File: src/rtl/upsample_layer_pkg.sv
// Shared CNN map-stream definitions: pixel width, default sizes, row FSM encoding.
// Stream handshake: a pixel moves on a cycle where valid && ready; outputs have no backpressure.
package upsample_layer_pkg;

  localparam int DATA_W       = 16;
  localparam int DEF_MAX_SIZE = 32;
  localparam int DEF_SIZE_W   = 8;

  typedef enum logic {
    ROW_IN  = 1'b0,
    ROW_REP = 1'b1
  } row_state_e;

  function automatic int addr_w(input int depth);
    return (depth > 1) ? $clog2(depth) : 1;
  endfunction

endpackage

File: src/rtl/upsample_layer_line_buf.sv
// One-row pixel store: registered write, combinational read, no reset (contents are don't-care).
// Zero-latency read; written only while a row is accepted, read only during replay.
module upsample_layer_line_buf #(
  parameter int DATA_W = 16,
  parameter int DEPTH  = 32,
  parameter int AW     = 5
) (
  input  logic              pclk,
  input  logic              we,
  input  logic [AW-1:0]     waddr,
  input  logic [DATA_W-1:0] wdata,
  input  logic [AW-1:0]     raddr,
  output logic [DATA_W-1:0] rdata
);

  logic [DATA_W-1:0] mem [DEPTH];

  always_ff @(posedge pclk) begin
    if (we) begin
      mem[waddr] <= wdata;
    end
  end

  assign rdata = mem[raddr];

endmodule

File: src/rtl/upsample_layer.sv
// Nearest-neighbour 2x upsampler: each pixel emitted twice, each row replayed once; 1-cycle registered output.
// Throttles upstream via map_ird (one accept per two output cycles, none during replay); no downstream backpressure.
module upsample_layer #(
  parameter int DATA_W   = upsample_layer_pkg::DATA_W,
  parameter int MAX_SIZE = upsample_layer_pkg::DEF_MAX_SIZE,
  parameter int SIZE_W   = upsample_layer_pkg::DEF_SIZE_W
) (
  input  logic                     pclk,
  input  logic                     rst,
  input  logic [SIZE_W-1:0]        image_size,
  input  logic                     map_iva,
  input  logic signed [DATA_W-1:0] map_in,
  output logic                     map_ird,
  output logic signed [DATA_W-1:0] map_out,
  output logic                     map_ova,
  output logic                     map_oend
);

  import upsample_layer_pkg::*;

  localparam int               AW    = addr_w(MAX_SIZE);
  localparam logic [SIZE_W-1:0] MAX_N = SIZE_W'(MAX_SIZE);
  localparam logic [SIZE_W-1:0] ONE   = SIZE_W'(1);

  row_state_e        state_q, state_d;
  logic [SIZE_W-1:0] col_q, col_d;
  logic [SIZE_W-1:0] row_q, row_d;
  logic [SIZE_W-1:0] n_q, n_d;
  logic              phase_q, phase_d;
  logic [DATA_W-1:0] out_d;
  logic              ova_d, oend_d;

  logic [SIZE_W-1:0] n_sat, n_cur;
  logic              frame_start, accept, last_col, last_row, we;
  logic [DATA_W-1:0] rdata;

  assign n_sat       = (image_size > MAX_N) ? MAX_N : image_size;
  assign frame_start = (state_q == ROW_IN) && (row_q == '0) && (col_q == '0) && !phase_q;
  // While idle at frame start the live size governs readiness, so size 0 holds the input off.
  assign n_cur       = frame_start ? n_sat : n_q;
  assign map_ird     = !rst && (state_q == ROW_IN) && !phase_q && (n_cur != '0);
  assign accept      = map_iva && map_ird;
  assign last_col    = (col_q + ONE) == n_q;
  assign last_row    = (row_q + ONE) == n_q;

  upsample_layer_line_buf #(
    .DATA_W (DATA_W),
    .DEPTH  (MAX_SIZE),
    .AW     (AW)
  ) u_line_buf (
    .pclk  (pclk),
    .we    (we),
    .waddr (col_q[AW-1:0]),
    .wdata (map_in),
    .raddr (col_q[AW-1:0]),
    .rdata (rdata)
  );

  always_comb begin
    state_d = state_q;
    col_d   = col_q;
    row_d   = row_q;
    n_d     = n_q;
    phase_d = phase_q;
    out_d   = map_out;
    ova_d   = 1'b0;
    oend_d  = 1'b0;
    we      = 1'b0;
    case (state_q)
      ROW_IN: begin
        if (!phase_q) begin
          if (frame_start) begin
            n_d = n_sat;
          end
          if (accept) begin
            we      = 1'b1;
            out_d   = map_in;
            ova_d   = 1'b1;
            phase_d = 1'b1;
          end
        end else begin
          // Second copy: output register already holds the pixel.
          ova_d   = 1'b1;
          phase_d = 1'b0;
          if (last_col) begin
            col_d   = '0;
            state_d = ROW_REP;
          end else begin
            col_d = col_q + ONE;
          end
        end
      end
      ROW_REP: begin
        out_d   = rdata;
        ova_d   = 1'b1;
        phase_d = ~phase_q;
        if (phase_q) begin
          if (last_col) begin
            col_d   = '0;
            state_d = ROW_IN;
            if (last_row) begin
              row_d  = '0;
              oend_d = 1'b1;
            end else begin
              row_d = row_q + ONE;
            end
          end else begin
            col_d = col_q + ONE;
          end
        end
      end
      default: begin
        state_d = ROW_IN;
      end
    endcase
  end

  always_ff @(posedge pclk) begin
    if (rst) begin
      state_q  <= ROW_IN;
      col_q    <= '0;
      row_q    <= '0;
      n_q      <= '0;
      phase_q  <= 1'b0;
      map_out  <= '0;
      map_ova  <= 1'b0;
      map_oend <= 1'b0;
    end else begin
      state_q  <= state_d;
      col_q    <= col_d;
      row_q    <= row_d;
      n_q      <= n_d;
      phase_q  <= phase_d;
      map_out  <= out_d;
      map_ova  <= ova_d;
      map_oend <= oend_d;
    end
  end

endmodule
File: config.mk
export PLATFORM = ihp-sg13g2
export DESIGN_NAME = upsample_layer
export DESIGN_NICKNAME = d
export VERILOG_FILES = /design/src/rtl/upsample_layer_pkg.sv /design/src/rtl/upsample_layer_line_buf.sv /design/src/rtl/upsample_layer.sv
export SDC_FILE = /design/constraint.sdc
export NUM_CORES = 1
export LEC_CHECK = 0
export BUFFER_PORTS_ARGS = -buffer_cell sg13g2_buf_2
export CAP_MARGIN = 20
export CORE_ASPECT_RATIO = 1.1
export CORE_MARGIN = 20
export CORE_UTILIZATION = 25
export CTS_BUF_LIST = sg13g2_buf_16
export DETAILED_ROUTE_END_ITERATION = 10
export SETUP_SLACK_MARGIN = 0.15
export SYNTH_ARGS = -nofsm -noshare
export SYNTH_HDL_FRONTEND = slang
export SYNTH_HIERARCHICAL = 1
export SYNTH_SLANG_ARGS = --single-unit
File: constraint.sdc
create_clock -name pclk -period 3.7 [get_ports pclk]
set_input_delay 0.37 -clock pclk [delete_from_list [all_inputs] [get_ports pclk]]
set_output_delay 0.37 -clock pclk [all_outputs]
set_load 0.01 [all_outputs]
# Word level (Yosys, flattened, before mapping)
# Memory sizes are Yosys's and may differ from the RTL's. A register that Yosys moved wholly into a read port is not among the register bits.
# Cells that the tools add are included.
[totals]
reg_bits = 44
latch_bits = 0
mem_bits_rw = 512
romBits = 0
out_inout_bits = 19
n_memories = 1
[op_classes]
addsub = 2
n_mul = 0
n_div = 0
n_lt_le_gt_ge = 1
eq_ne = 4
shifts = 0
mux = 24
n_bitwise = 3
n_reduce_logical = 16
[memory_table]
columns = ["name", "depth", "word_bits", "read_ports", "rd_ports_with_merged_regs", "wr", "line", "source"]
rows = [
  ["u_line_buf.mem", 32, 16, 1, 1, 1, "upsample_layer_line_buf.sv:16", "logic [DATA_W-1:0] mem [DEPTH];"],
]
[op_table]
columns = ["cell", "n"]
rows = [
  ["$mux 8", 5],
  ["$mux 16", 2],
  ["$pmux 16 s2", 1],
  ["$add 8x1->8 const B", 2],
  ["$eq 8x8->1", 2],
  ["$logic_not 8->1", 2],
  ["$mux 1", 11],
  ["$mux 5", 2],
  ["$gt 8x6->1 const B", 1],
  ["$reduce_bool 8->1", 1],
  ["$logic_and 1x1->1", 7],
  ["$pmux 1 s2", 3],
  ["$ne 2x2->1 const B", 2],
  ["$reduce_and 2->1", 2],
  ["$reduce_or 4->1", 1],
  ["$not 1->1", 3],
  ["$reduce_and 3->1", 1],
  ["$logic_not 1->1", 2],
]

# Logic depth before layout (Yosys ltp)
# Gate-level depths: netlist (run 1).
[depth]
ltp_word = 13
depth_mapped = 16
mapped_depth_nobuf = 9

# Modules after synthesis
# Netlist (run 1), hierarchy kept.
[by_module_without_submodules]
columns = ["module", "n_inst", "cells_each", "area_each_um2"]
rows = [
  ["upsample_layer_line_buf", 1, 1579, 45566.4],
  ["upsample_layer", 1, 334, 5027.4],
]

# Worst setup path before layout (run 1)
# OpenSTA, ideal clock, no wires.
[synth_timing]
kind = "reg-to-reg"
from = "reg col_q[2]"
to = "mem u_line_buf.mem[21][10]"
setup_ns = 0.122
arrival_ns = 2.001
required_ns = 3.578
path_slack_ns = 1.577
stages_incl_launch_ff = 16
synth_period_minus_slack_ns = 2.123
path_cell_list = "dfrbpq_1 > buf_8 > nor4_1 > and3_1 > a21oi_1 > nor4_1 > and2_1 > buf_2 > buf_2 > nor2b_2 > nand2_2 > buf_8 > nor2_1 > buf_8 > buf_16 > mux2_1"
[synth_between]
elab_chain_cells = 12
[synth_rtl]
columns = ["item", "line", "source"]
rows = [
  ["start, declared", "upsample_layer.sv:26", "logic [SIZE_W-1:0] col_q, col_d;"],
  ["start signal, assigned", "upsample_layer.sv:130", "col_q <= col_d;"],
  ["$logic_not 8->1", "upsample_layer.sv:38", "assign frame_start = (state_q == ROW_IN) && (row_q == '0) && (col_q == '0) && !phase_q;"],
  ["$logic_and 1x1->1 (2 in a row)", "upsample_layer.sv:38", ""],
  ["$mux 8", "n/a", ""],
  ["$reduce_bool 8->1", "upsample_layer.sv:41", "assign map_ird = !rst && (state_q == ROW_IN) && !phase_q && (n_cur != '0);"],
  ["$logic_and 1x1->1", "upsample_layer.sv:41", ""],
  ["net map_ird", "upsample_layer.sv:13", "output logic map_ird,"],
  ["$logic_and 1x1->1", "upsample_layer.sv:42", "assign accept = map_iva && map_ird;"],
  ["$mux 1", "upsample_layer.sv:75", "if (accept) begin"],
  ["$mux 1", "upsample_layer.sv:71", "if (!phase_q) begin"],
  ["$mux 1", "upsample_layer.sv:69", "case (state_q)"],
  ["net we", "upsample_layer.sv:34", "logic frame_start, accept, last_col, last_row, we;"],
  ["$mux 1", "upsample_layer_line_buf.sv:19", "if (we) begin"],
  ["$mux 1 (not written as such)", "upsample_layer_line_buf.sv:20", "mem[waddr] <= wdata;"],
  ["end, declared", "upsample_layer_line_buf.sv:16", ""],
]
# The timed path passes the listed nets, and every way through them passes these cells.

# Worst setup path after layout (run 1)
[layout_timing]
from = "reg col_q[3]"
to = "mem u_line_buf.mem[26][7]"
[layout_between]
elab_chain_cells = 12
[layout_rtl]
columns = ["item", "line"]
rows = [
  ["$logic_not 8->1", "upsample_layer.sv:38"],
  ["$logic_and 1x1->1 (2 in a row)", "upsample_layer.sv:38"],
  ["$mux 8", "n/a"],
  ["$reduce_bool 8->1", "upsample_layer.sv:41"],
  ["$logic_and 1x1->1", "upsample_layer.sv:41"],
  ["$logic_and 1x1->1", "upsample_layer.sv:42"],
  ["$mux 1", "upsample_layer.sv:75"],
  ["$mux 1", "upsample_layer.sv:71"],
  ["$mux 1", "upsample_layer.sv:69"],
  ["$mux 1", "upsample_layer_line_buf.sv:19"],
  ["$mux 1 (not written as such)", "upsample_layer_line_buf.sv:20"],
]
# Parallel ways exist; a longest one is shown, timed or not.

==> results of run 1 <==
## cell usage in the layout (no fill, tap or decap), types with 2 or more instances in the layout
master    count
a21o_1        3
a21oi_1      41
a221oi_1     30
a22oi_1      20
and2_1       16
and3_1        8
and4_1        8
buf_1       230
buf_16       97
buf_2        46
dfrbpq_1    556
inv_1        20
mux2_1      551
mux4_1      117
nand2_1      28
nand2_2       5
nand2b_1     44
nand2b_2      5
nand3_1      20
nand3b_1      7
nand4_1       7
nor2_1       44
nor2_2       18
nor2b_1      19
nor2b_2       3
nor3_1       15
nor4_1       11
nor4_2        9
o21ai_1      45
or2_1        16
or3_1        13
or4_1         3
tiehi       556
xnor2_1      12
xor2_1        2
## layer usage
metal / track usage, % / up-vias
Metal2: 10.7 / 7261
Metal4: 0.0515 / 0
Metal1: - / 8382
Metal3: 8.47 / 147
Metal5: 0 / -
## sequential cells by signal (all words and copies together) (netlist names)
name / flops
map_out: 16
phase_q: 1
row_q: 8
map_ova: 1
u_line_buf/mem: 512
col_q: 8
state_q: 1
map_oend: 1
n_q: 8
## cells by family (layout without fill, tap and decap cells)
group / after synthesis / after routing / synth area share, %
simple gates: 300 / 300 / 5.90
flops: 556 / 556 / 53.8
other cells: 2 / 556 / 0.0287
mux: 668 / 668 / 28.6
compound gates: 139 / 139 / 2.91
buf+inv: 234 / 394 / 8.35
xor+xnor: 14 / 14 / 0.402
## Yosys cell counts, drive strengths merged (22+ instances only)
cell	n	share of area, %
mux2	551	20
buf	214	8.1
nand2	33	0.51
mux4	117	8.8
o21ai	45	0.81
nand2b	49	0.93
dfrbpq	556	54
nor2b	22	0.42
nor2	62	1.0
a21oi	41	0.74
a221oi	30	0.86
## path summary, 6_finish.rpt
path                                  from                         endpoint  slack [ns]  cells past startpoint
setup reg to reg     col_q[3]$_SDFFE_PP0P_  u_line_buf/mem[26][7]$_DFFE_PP_        0.90                     10
setup / recovery     col_q[3]$_SDFFE_PP0P_  u_line_buf/mem[26][7]$_DFFE_PP_        0.90                     10
hold / removal               image_size[4]              n_q[4]$_SDFFE_PP0P_        0.23                      3
hold reg to reg   map_out[10]$_SDFFE_PP0P_         map_out[10]$_SDFFE_PP0P_        0.31                      2
## final cells by class
cell class | count | area share [%]
Clock buffer | 97 | 7.72
Inverter | 20 | 0.191
Clock inverter | 1 | 0.0191
Tie cell | 556 | 7.08
Sequential cell | 556 | 47.8
Multi-Input combinational cell | 1121 | 33.5
Timing Repair Buffer | 276 | 3.66
## power groups by stage
stage	Sequential [mW]	Combinational, mW	Clock [mW]
after global routing	8.94	1.77	5.96
after detailed placement	8.98	1.62	0
after floorplan	8.91	1.40	0
final	8.91	1.62	5.69
after CTS	8.91	1.63	5.74
after global placement	8.97	1.61	0
## stage by stage
stage | cell area, sq um | std cells | setup WS (ns) | hold WS (ns)
final | 57000 | 2627 | 0.897 | 0.229
after global routing | 57000 | 2627 | 0.650 | 0.157
after CTS | 57000 | 2627 | 0.843 | 0.151
after detailed placement | 52600 | 2529 | 0.872 | 0.303
after global placement | 52600 | 2529 | 0.924 | 0.303
after floorplan | 54600 | 2467 | 1.58 | 0.296
## critical path: stages, from the launching register on
cell      delay, ns
dfrbpq_1       0.23
nor4_1         0.23
and3_1         0.17
a21oi_1        0.06
nor4_1         0.15
and2_1         0.21
buf_1          0.22
nand3b_1       0.45
nor2_2         0.43
buf_1          0.31
mux2_1         0.22
==> flow_metrics.tcl, run 1 <==
set metrics [dict create \
    final_hold_viol_count 0 \
    skew_ns 0.00866 \
    tapCellCount 0 \
    cts_hold_buf 0 \
    critPathLaunchType "register" \
    finalSetupTns_ns 0 \
    metal3_length_microns 42700 \
    seq_area_frac_synth_pct 53.8 \
    multiInputGateArea_sq_um 19100 \
    grt-ovfl-total 0 \
    seqPwrFrac_pct 54.9 \
    cts_buffers 87 \
    dr_wl_metal4_microns 1230 \
    crit_path_max_fanout 8 \
    antenna_found_initial 0 \
    status "complete, but fails checks" \
    dr.max_layer_used "Metal4" \
    critPathKind "reg2reg" \
    core_area_sq_um 201000 \
    initial_core_util_pct 25.2 \
    cts_setup_buffers 0 \
    required_ns 3.91 \
    maxSlewViolCount 0 \
    internal-power_mw 13.5 \
    drv_fanout 1 \
    rows 124 \
    p_per_area_nw_per_um2 285 \
    synthCells 1913 \
    grtUsageTotal_pct 4.75 \
    ir_drop_uv 5660 \
    drc_errors 0 \
    avgSynthCellArea_sq_um 26.4 \
    grt_max_degree 17 \
    cp.arrival_ns 3.02 \
    finalNetCount 2645 \
    fmax_ghz 0.357 \
    violations "fanout limit" \
    fillers 12900 \
    p_sw_mw 2.75 \
    cts.repair.resized 0 \
    die_area_sq_um 240000 \
    regArea_sq_um 27200 \
    finalSetupViolations 0 \
    cts_tree "done" \
    clk_pin_slew_ns 0.02 \
    drtIter0Drc 598 \
    p_leak_nw 9340 \
    cts_buffer_depth 3 \
    first_pass_iters 5 \
    hpwl_microns 66300 \
    num_antenna_cells 0 \
    synth_seq_cells 556 \
    layout_min_cycle_time_ns 2.80 \
    clk_latency_ns 0.34 \
    fin_util_pct 28.4 \
    ys.warnings.count 4 \
    postRouteAntennaNets 0 \
    die_w_microns 469 \
    hp-class "in2reg" \
    dr_total_vias 15800 \
    gp_congestion 0.491 \
    cts-htree-levels 4 \
    synth_flop_cell "dfrbpq_1" \
    wl_microns 88400 \
    clockRootBuffer "buf_16" \
    critPathCaptureType "register" \
    swShare_pct 17.0 \
    via_per_inst 6.01 \
    avgRoutedWirePerCell_microns 33.6 \
    num_io_pins 46 \
    tightest_slew_ns 0.560 \
    maxCapViolations 0 \
    rsz0062_at_grt "false" \
    power_frac_clock_pct 35.1 \
    slew_headroom_pct 77.7 \
    io_buffer_count 45 \
    wl_metal2_microns 44400 \
    cts.sinks 556 \
    p_comb_share_pct 10.0 \
    grt_pass1_vias 17500 \
    synth_cell_types 38 \
    drive_above_1_share_pct 7.04 \
    dieHeight_microns 512 \
    grt_pass1_wl_microns 133000 \
    syn_area_sq_um 50600 \
    fin_crit_sh_pct 75.7 \
    area_delta_synth_final_pct 12.7 \
    power_mw 16.2 \
]
(Power assumes the default switching activity.)
==> run 2: changes to the inputs <==
clock period = 2.6 ns   (was 3.7 ns; I/O delays follow)
==> run 2 against run 1 <==
Compared with the run above:
- critical endpoint is now map_out[2]$_SDFFE_PP0P_
- die area is the same
- register-to-register slack worse by 0.57 ns
- largest cell class unchanged
- power rose by 42%
- wire length rose by 0.44%
- via count rose by 1.0%
- clock skew decreased by 0.0013 ns
- the run still ends with fanout limit unresolved
==> flow_metrics.tcl, run 2 (synthesis results as in run 1) <==
set metrics [dict create \
    required_ns 2.80 \
    top_register "u_line_buf/mem" \
    cp_cell_sequence "buf_1, buf_1, buf_2, buf_1, mux4_1, mux2_1, nor2_1, nor4_2, inv_1, a221oi_1" \
    drtIter0Drc 619 \
    drc_errors 0 \
    hp-class "in2reg" \
    first_pass_iters 6 \
    via_per_inst 6.04 \
    cts_buffer_depth 3 \
    p_leak_nw 9330 \
    fin_util_pct 28.5 \
    avgRoutedWirePerCell_microns 33.6 \
    core_area_sq_um 201000 \
    grtUsageTotal_pct 4.73 \
    dieHeight_microns 512 \
    cts_buffers 87 \
    antenna_found_initial 0 \
    layout.cells.most_common_list "556 x dfrbpq_1, 556 x tiehi, 551 x mux2_1, 189 x buf_1, 117 x mux4_1" \
    die_w_microns 469 \
    gp_congestion 0.490 \
    p_per_area_nw_per_um2 403 \
    grt_pass1_vias 17400 \
    clockRootBuffer "buf_16" \
    clk_latency_ns 0.34 \
    tightest_slew_ns 0.428 \
    hpwl_microns 65800 \
    grt_pass1_wl_microns 133000 \
    wl_metal2_microns 45400 \
    die_area_sq_um 240000 \
    cts.sinks 556 \
    wl_microns 88800 \
    fillers 12900 \
    finalSetupTns_ns 0 \
    grt_max_degree 17 \
    reg2regPathDepth 10 \
    critPathCaptureType "register" \
    final_area_sq_um 57300 \
    maxSlewViolCount 0 \
    skew_ns 0.00738 \
    postRouteAntennaNets 0 \
    area_delta_synth_final_pct 13.2 \
    placed_area_sq_um 52800 \
    violations "fanout limit" \
    initial_core_util_pct 25.2 \
    finalNetCount 2660 \
    critPathSlowestCell "buf_1" \
    crit_buf_inv 5 \
    final_hold_viol_count 0 \
    critPathKind "reg2reg" \
    cpMostUsedCell "buf_1" \
    fmax_ghz 0.441 \
    slowest_delay_ns 0.36 \
    rows 124 \
    layout_min_cycle_time_ns 2.27 \
    whs_path_depth 3 \
    num_io_pins 46 \
    finalSetupViolations 0 \
    cp_top_family "buffers and inverters" \
    top_regs "u_line_buf/mem: 512 flops, map_out: 16 flops" \
    tapCellCount 0 \
    slew_headroom_pct 82.9 \
    critPathLaunchType "register" \
    reg2reg_slack_ns 0.33 \
    dr_total_vias 16000 \
    num_antenna_cells 0 \
    drive_above_1_share_pct 9.20 \
    ir_drop_uv 7060 \
    status "complete, but fails checks" \
    maxCapViolations 0 \
    cp.arrival_ns 2.47 \
    crit_path_max_fanout 8 \
    rsz0062_at_grt "false" \
    fin_crit_sh_pct 87.2 \
    grt-ovfl-total 0 \
    largest_reg_flops 512 \
    final_cells 2642 \
    cts-htree-levels 4 \
    dr_wl_metal4_microns 1170 \
    cts_tree "done" \
    cp.depth 10 \
    metal3_length_microns 42200 \
    dp_cells 2544 \
    io_buffer_count 45 \
    drv_fanout 1 \
    clk_pin_slew_ns 0.02 \
]
## run 2: cell types whose count changed in the layout (fill, tap and decap cells not counted), sizes merged
cell | previous run | this run
buf | 373 | 388
## run 2: area by class of cell
class	instances	area [sq um]	share of cell area, %
Sequential cell	556	27200	47.5
Multi-Input combinational cell	1121	19100	33.4
Tie cell	556	4040	7.04
Timing Repair Buffer	291	2370	4.14
Inverter	20	109	0.190
Clock buffer	97	4400	7.68
Clock inverter	1	10.9	0.0190
## run 2: timing repair
action                     in CTS  in global routing
gates resized for setup         0                 13
setup buffers                   0                  0
setup endpoints to repair       0                138
hold buffers                    0                  0
## run 2: layer usage
metal / vias to the layer above / track usage, % / share of wire (%)
Metal1: 8410 / - / -
Metal2: 7401 / 10.8 / 51
Metal3: 144 / 8.29 / 48
Metal4: 0 / 0.0189 / 1.3
Metal5: - / 0 / 0
## run 2: path summary, 6_finish.rpt
path,start,to
setup / recovery,col_q[2]$_SDFFE_PP0P_,map_out[2]$_SDFFE_PP0P_
hold / removal,image_size[2],n_q[2]$_SDFFE_PP0P_
setup reg to reg,col_q[2]$_SDFFE_PP0P_,map_out[2]$_SDFFE_PP0P_
hold reg to reg,map_out[9]$_SDFFE_PP0P_,map_out[9]$_SDFFE_PP0P_
## run 2: worst register-to-register path: stages, from the launching register on
cell and delay (ns):
dfrbpq_1 0.22, buf_1 0.21, buf_1 0.31, buf_2 0.29
buf_1 0.36, mux4_1 0.26, mux2_1 0.11, nor2_1 0.05
nor4_2 0.13, inv_1 0.06, a221oi_1 0.14
## run 2: report_power, final
group / internal (mW) / switching [mW]
sequential: 12.4 / 0.242
combinational: 1.31 / 1.04
clock: 5.42 / 2.66
## run 2: stage by stage
step,power [mW],hold WS (ns),worst slack [ns]
CTS,23.2,0.0500,0.151
global route,23.7,0.0558,0.152
floorplan,14.7,0.296,0.477
global placement,15.1,0.306,0.192
detailed placement,15.1,0.309,0.152
finish,23.1,0.123,0.332
==> run 3: changes to the inputs <==
==> constraint.sdc (replaced) <==
create_clock -name pclk -period 2.6 [get_ports pclk]
set_input_delay 0.52 -clock pclk [delete_from_list [all_inputs] [get_ports pclk]]
set_output_delay 0.52 -clock pclk [all_outputs]
set_load 0.01 [all_outputs]
==> run 3 against run 2 <==
Compared with the run above:
- the run still ends with fanout limit unresolved
- clock power barely moved
- first-iteration DRC count fell by 3.2%
- core utilization barely moved
- final cell count rose by 0.30%
- via count fell by 0.23%
- sequential power barely moved
- critical path type unchanged
- critical endpoint is now map_out[9]$_SDFFE_PP0P_
- largest power group unchanged
- highest routed layer unchanged
==> flow_metrics.tcl, run 3 (synthesis results as in run 1) <==
set metrics [dict create \
    grt_pass1_wl_microns 133000 \
    crit_path_max_fanout 8 \
    gp_congestion 0.491 \
    p_leak_nw 9330 \
    core_area_sq_um 201000 \
    reg2reg_from "col_q[2]$_SDFFE_PP0P_" \
    cts_tree "done" \
    ir_drop_uv 11500 \
    cts_buffer_depth 3 \
    hpwl_microns 65800 \
    finalNetCount 2668 \
    final_hold_viol_count 0 \
    critPathKind "reg2reg" \
    area_delta_synth_final_pct 13.3 \
    layout_min_cycle_time_ns 2.31 \
    grt-ovfl-total 0 \
    top_regs "u_line_buf/mem: 512 flops, map_out: 16 flops" \
    drtIter0Drc 599 \
    min-delay-start "map_out[9]$_SDFFE_PP0P_" \
    tightest_slew_ns 0.423 \
    fin_crit_sh_pct 88.9 \
    finalSetupTns_ns 0 \
    clk_pin_slew_ns 0.02 \
    clockRootBuffer "buf_16" \
    p_per_area_nw_per_um2 403 \
    clk_latency_ns 0.35 \
    rows 124 \
    drv_fanout 1 \
    num_antenna_cells 0 \
    drive_above_1_share_pct 8.91 \
    drc_errors 0 \
    num_io_pins 46 \
    grt_max_degree 17 \
    critPathSlowestCell "buf_1" \
    critPathCaptureType "register" \
    skew_ns 0.0250 \
    cts_hold_buf 0 \
    dr.max_layer_used "Metal4" \
    crit_buf_inv 4 \
    antenna_found_initial 0 \
    largest_reg_flops 512 \
    cp.arrival_ns 2.51 \
    cts.sinks 556 \
    first_pass_iters 5 \
    cp_cell_sequence "buf_1, buf_1, buf_1, mux4_1, mux2_1, nor2_1, nor4_2, inv_1, a221oi_1" \
    cts.repair.resized 0 \
    initial_core_util_pct 25.2 \
    via_per_inst 6.01 \
    postRouteAntennaNets 0 \
    dieHeight_microns 512 \
    die_w_microns 469 \
    layout.cells.most_common_list "556 x dfrbpq_1, 556 x tiehi, 551 x mux2_1, 204 x buf_1, 117 x mux4_1" \
    metal3_length_microns 42400 \
    die_area_sq_um 240000 \
    hp-class "reg2reg" \
    tapCellCount 0 \
    maxSlewViolCount 0 \
    slew_headroom_pct 83.1 \
    cp_top_family "buffers and inverters" \
    status "complete, but fails checks" \
    grt_pass1_vias 17500 \
    dr_total_vias 15900 \
    rsz0062_at_grt "false" \
    slowest_delay_ns 0.43 \
    maxCapViolations 0 \
    violations "fanout limit" \
    required_ns 2.80 \
    startpoint "col_q[2]$_SDFFE_PP0P_" \
    fmax_ghz 0.433 \
    cpMostUsedCell "buf_1" \
    grtUsageTotal_pct 4.75 \
    cts_setup_buffers 0 \
    top_register "u_line_buf/mem" \
    io_buffer_count 45 \
    dr_wl_metal4_microns 1160 \
    finalSetupViolations 0 \
    cts_buffers 87 \
    holdWs_ns 0.312 \
    cts-htree-levels 4 \
    avgRoutedWirePerCell_microns 33.5 \
    critPathLaunchType "register" \
    wl_microns 88800 \
    wl_metal2_microns 45300 \
]
[run 3: metal layers]
metal   vias up  GRT usage, %
Metal1     8424             -
Metal2     7326          10.8
Metal4        0        0.0446
Metal5        -             0
Metal3      168          8.34
[run 3: worst register-to-register path: stages, from the launching register on]
cell and delay, ns:
dfrbpq_1 0.26, buf_1 0.28, buf_1 0.38, buf_1 0.43, mux4_1 0.29, mux2_1 0.12
nor2_1 0.06, nor4_2 0.16, inv_1 0.06, a221oi_1 0.14
[run 3: layout make-up]
class / count / area, sq um
clock buffer: 97 / 4400
timing repair buffer: 299 / 2400
tie: 556 / 4040
fill: 12900 / 144000
inverter: 20 / 109
clock inverter: 1 / 10.9
sequential: 556 / 27200
multi-input combinational: 1121 / 19100
[run 3: path summary, 6_finish.rpt]
check             depth (start not counted)                       to  slack (ns)
setup / recovery                          9  map_out[9]$_SDFFE_PP0P_        0.29
setup reg to reg                          9  map_out[9]$_SDFFE_PP0P_        0.29
hold reg to reg                           2  map_out[9]$_SDFFE_PP0P_        0.31
hold / removal                            2  map_out[9]$_SDFFE_PP0P_        0.31
[run 3: per-stage QoR]
stage	setup slack (ns)	power, mW	instances	cell area, sq um	utilization [%]
final	0.289	23.1	2650	57300	28.5
after global routing	0.150	23.8	2650	57300	28.5
after CTS	0.194	23.2	2650	57300	28.5
after detailed placement	0.216	15.1	2552	52900	26.3
after global placement	0.205	15.1	2552	52900	26.3
after floorplan	0.444	14.7	2467	54600	-
[run 3: power breakdown]
group | switching (mW) | internal (mW) | total, mW
sequential | 0.240 | 12.4 | 12.7
clock | 2.65 | 5.42 | 8.08
combinational | 1.06 | 1.31 | 2.36
total | 3.95 | 19.2 | 23.1
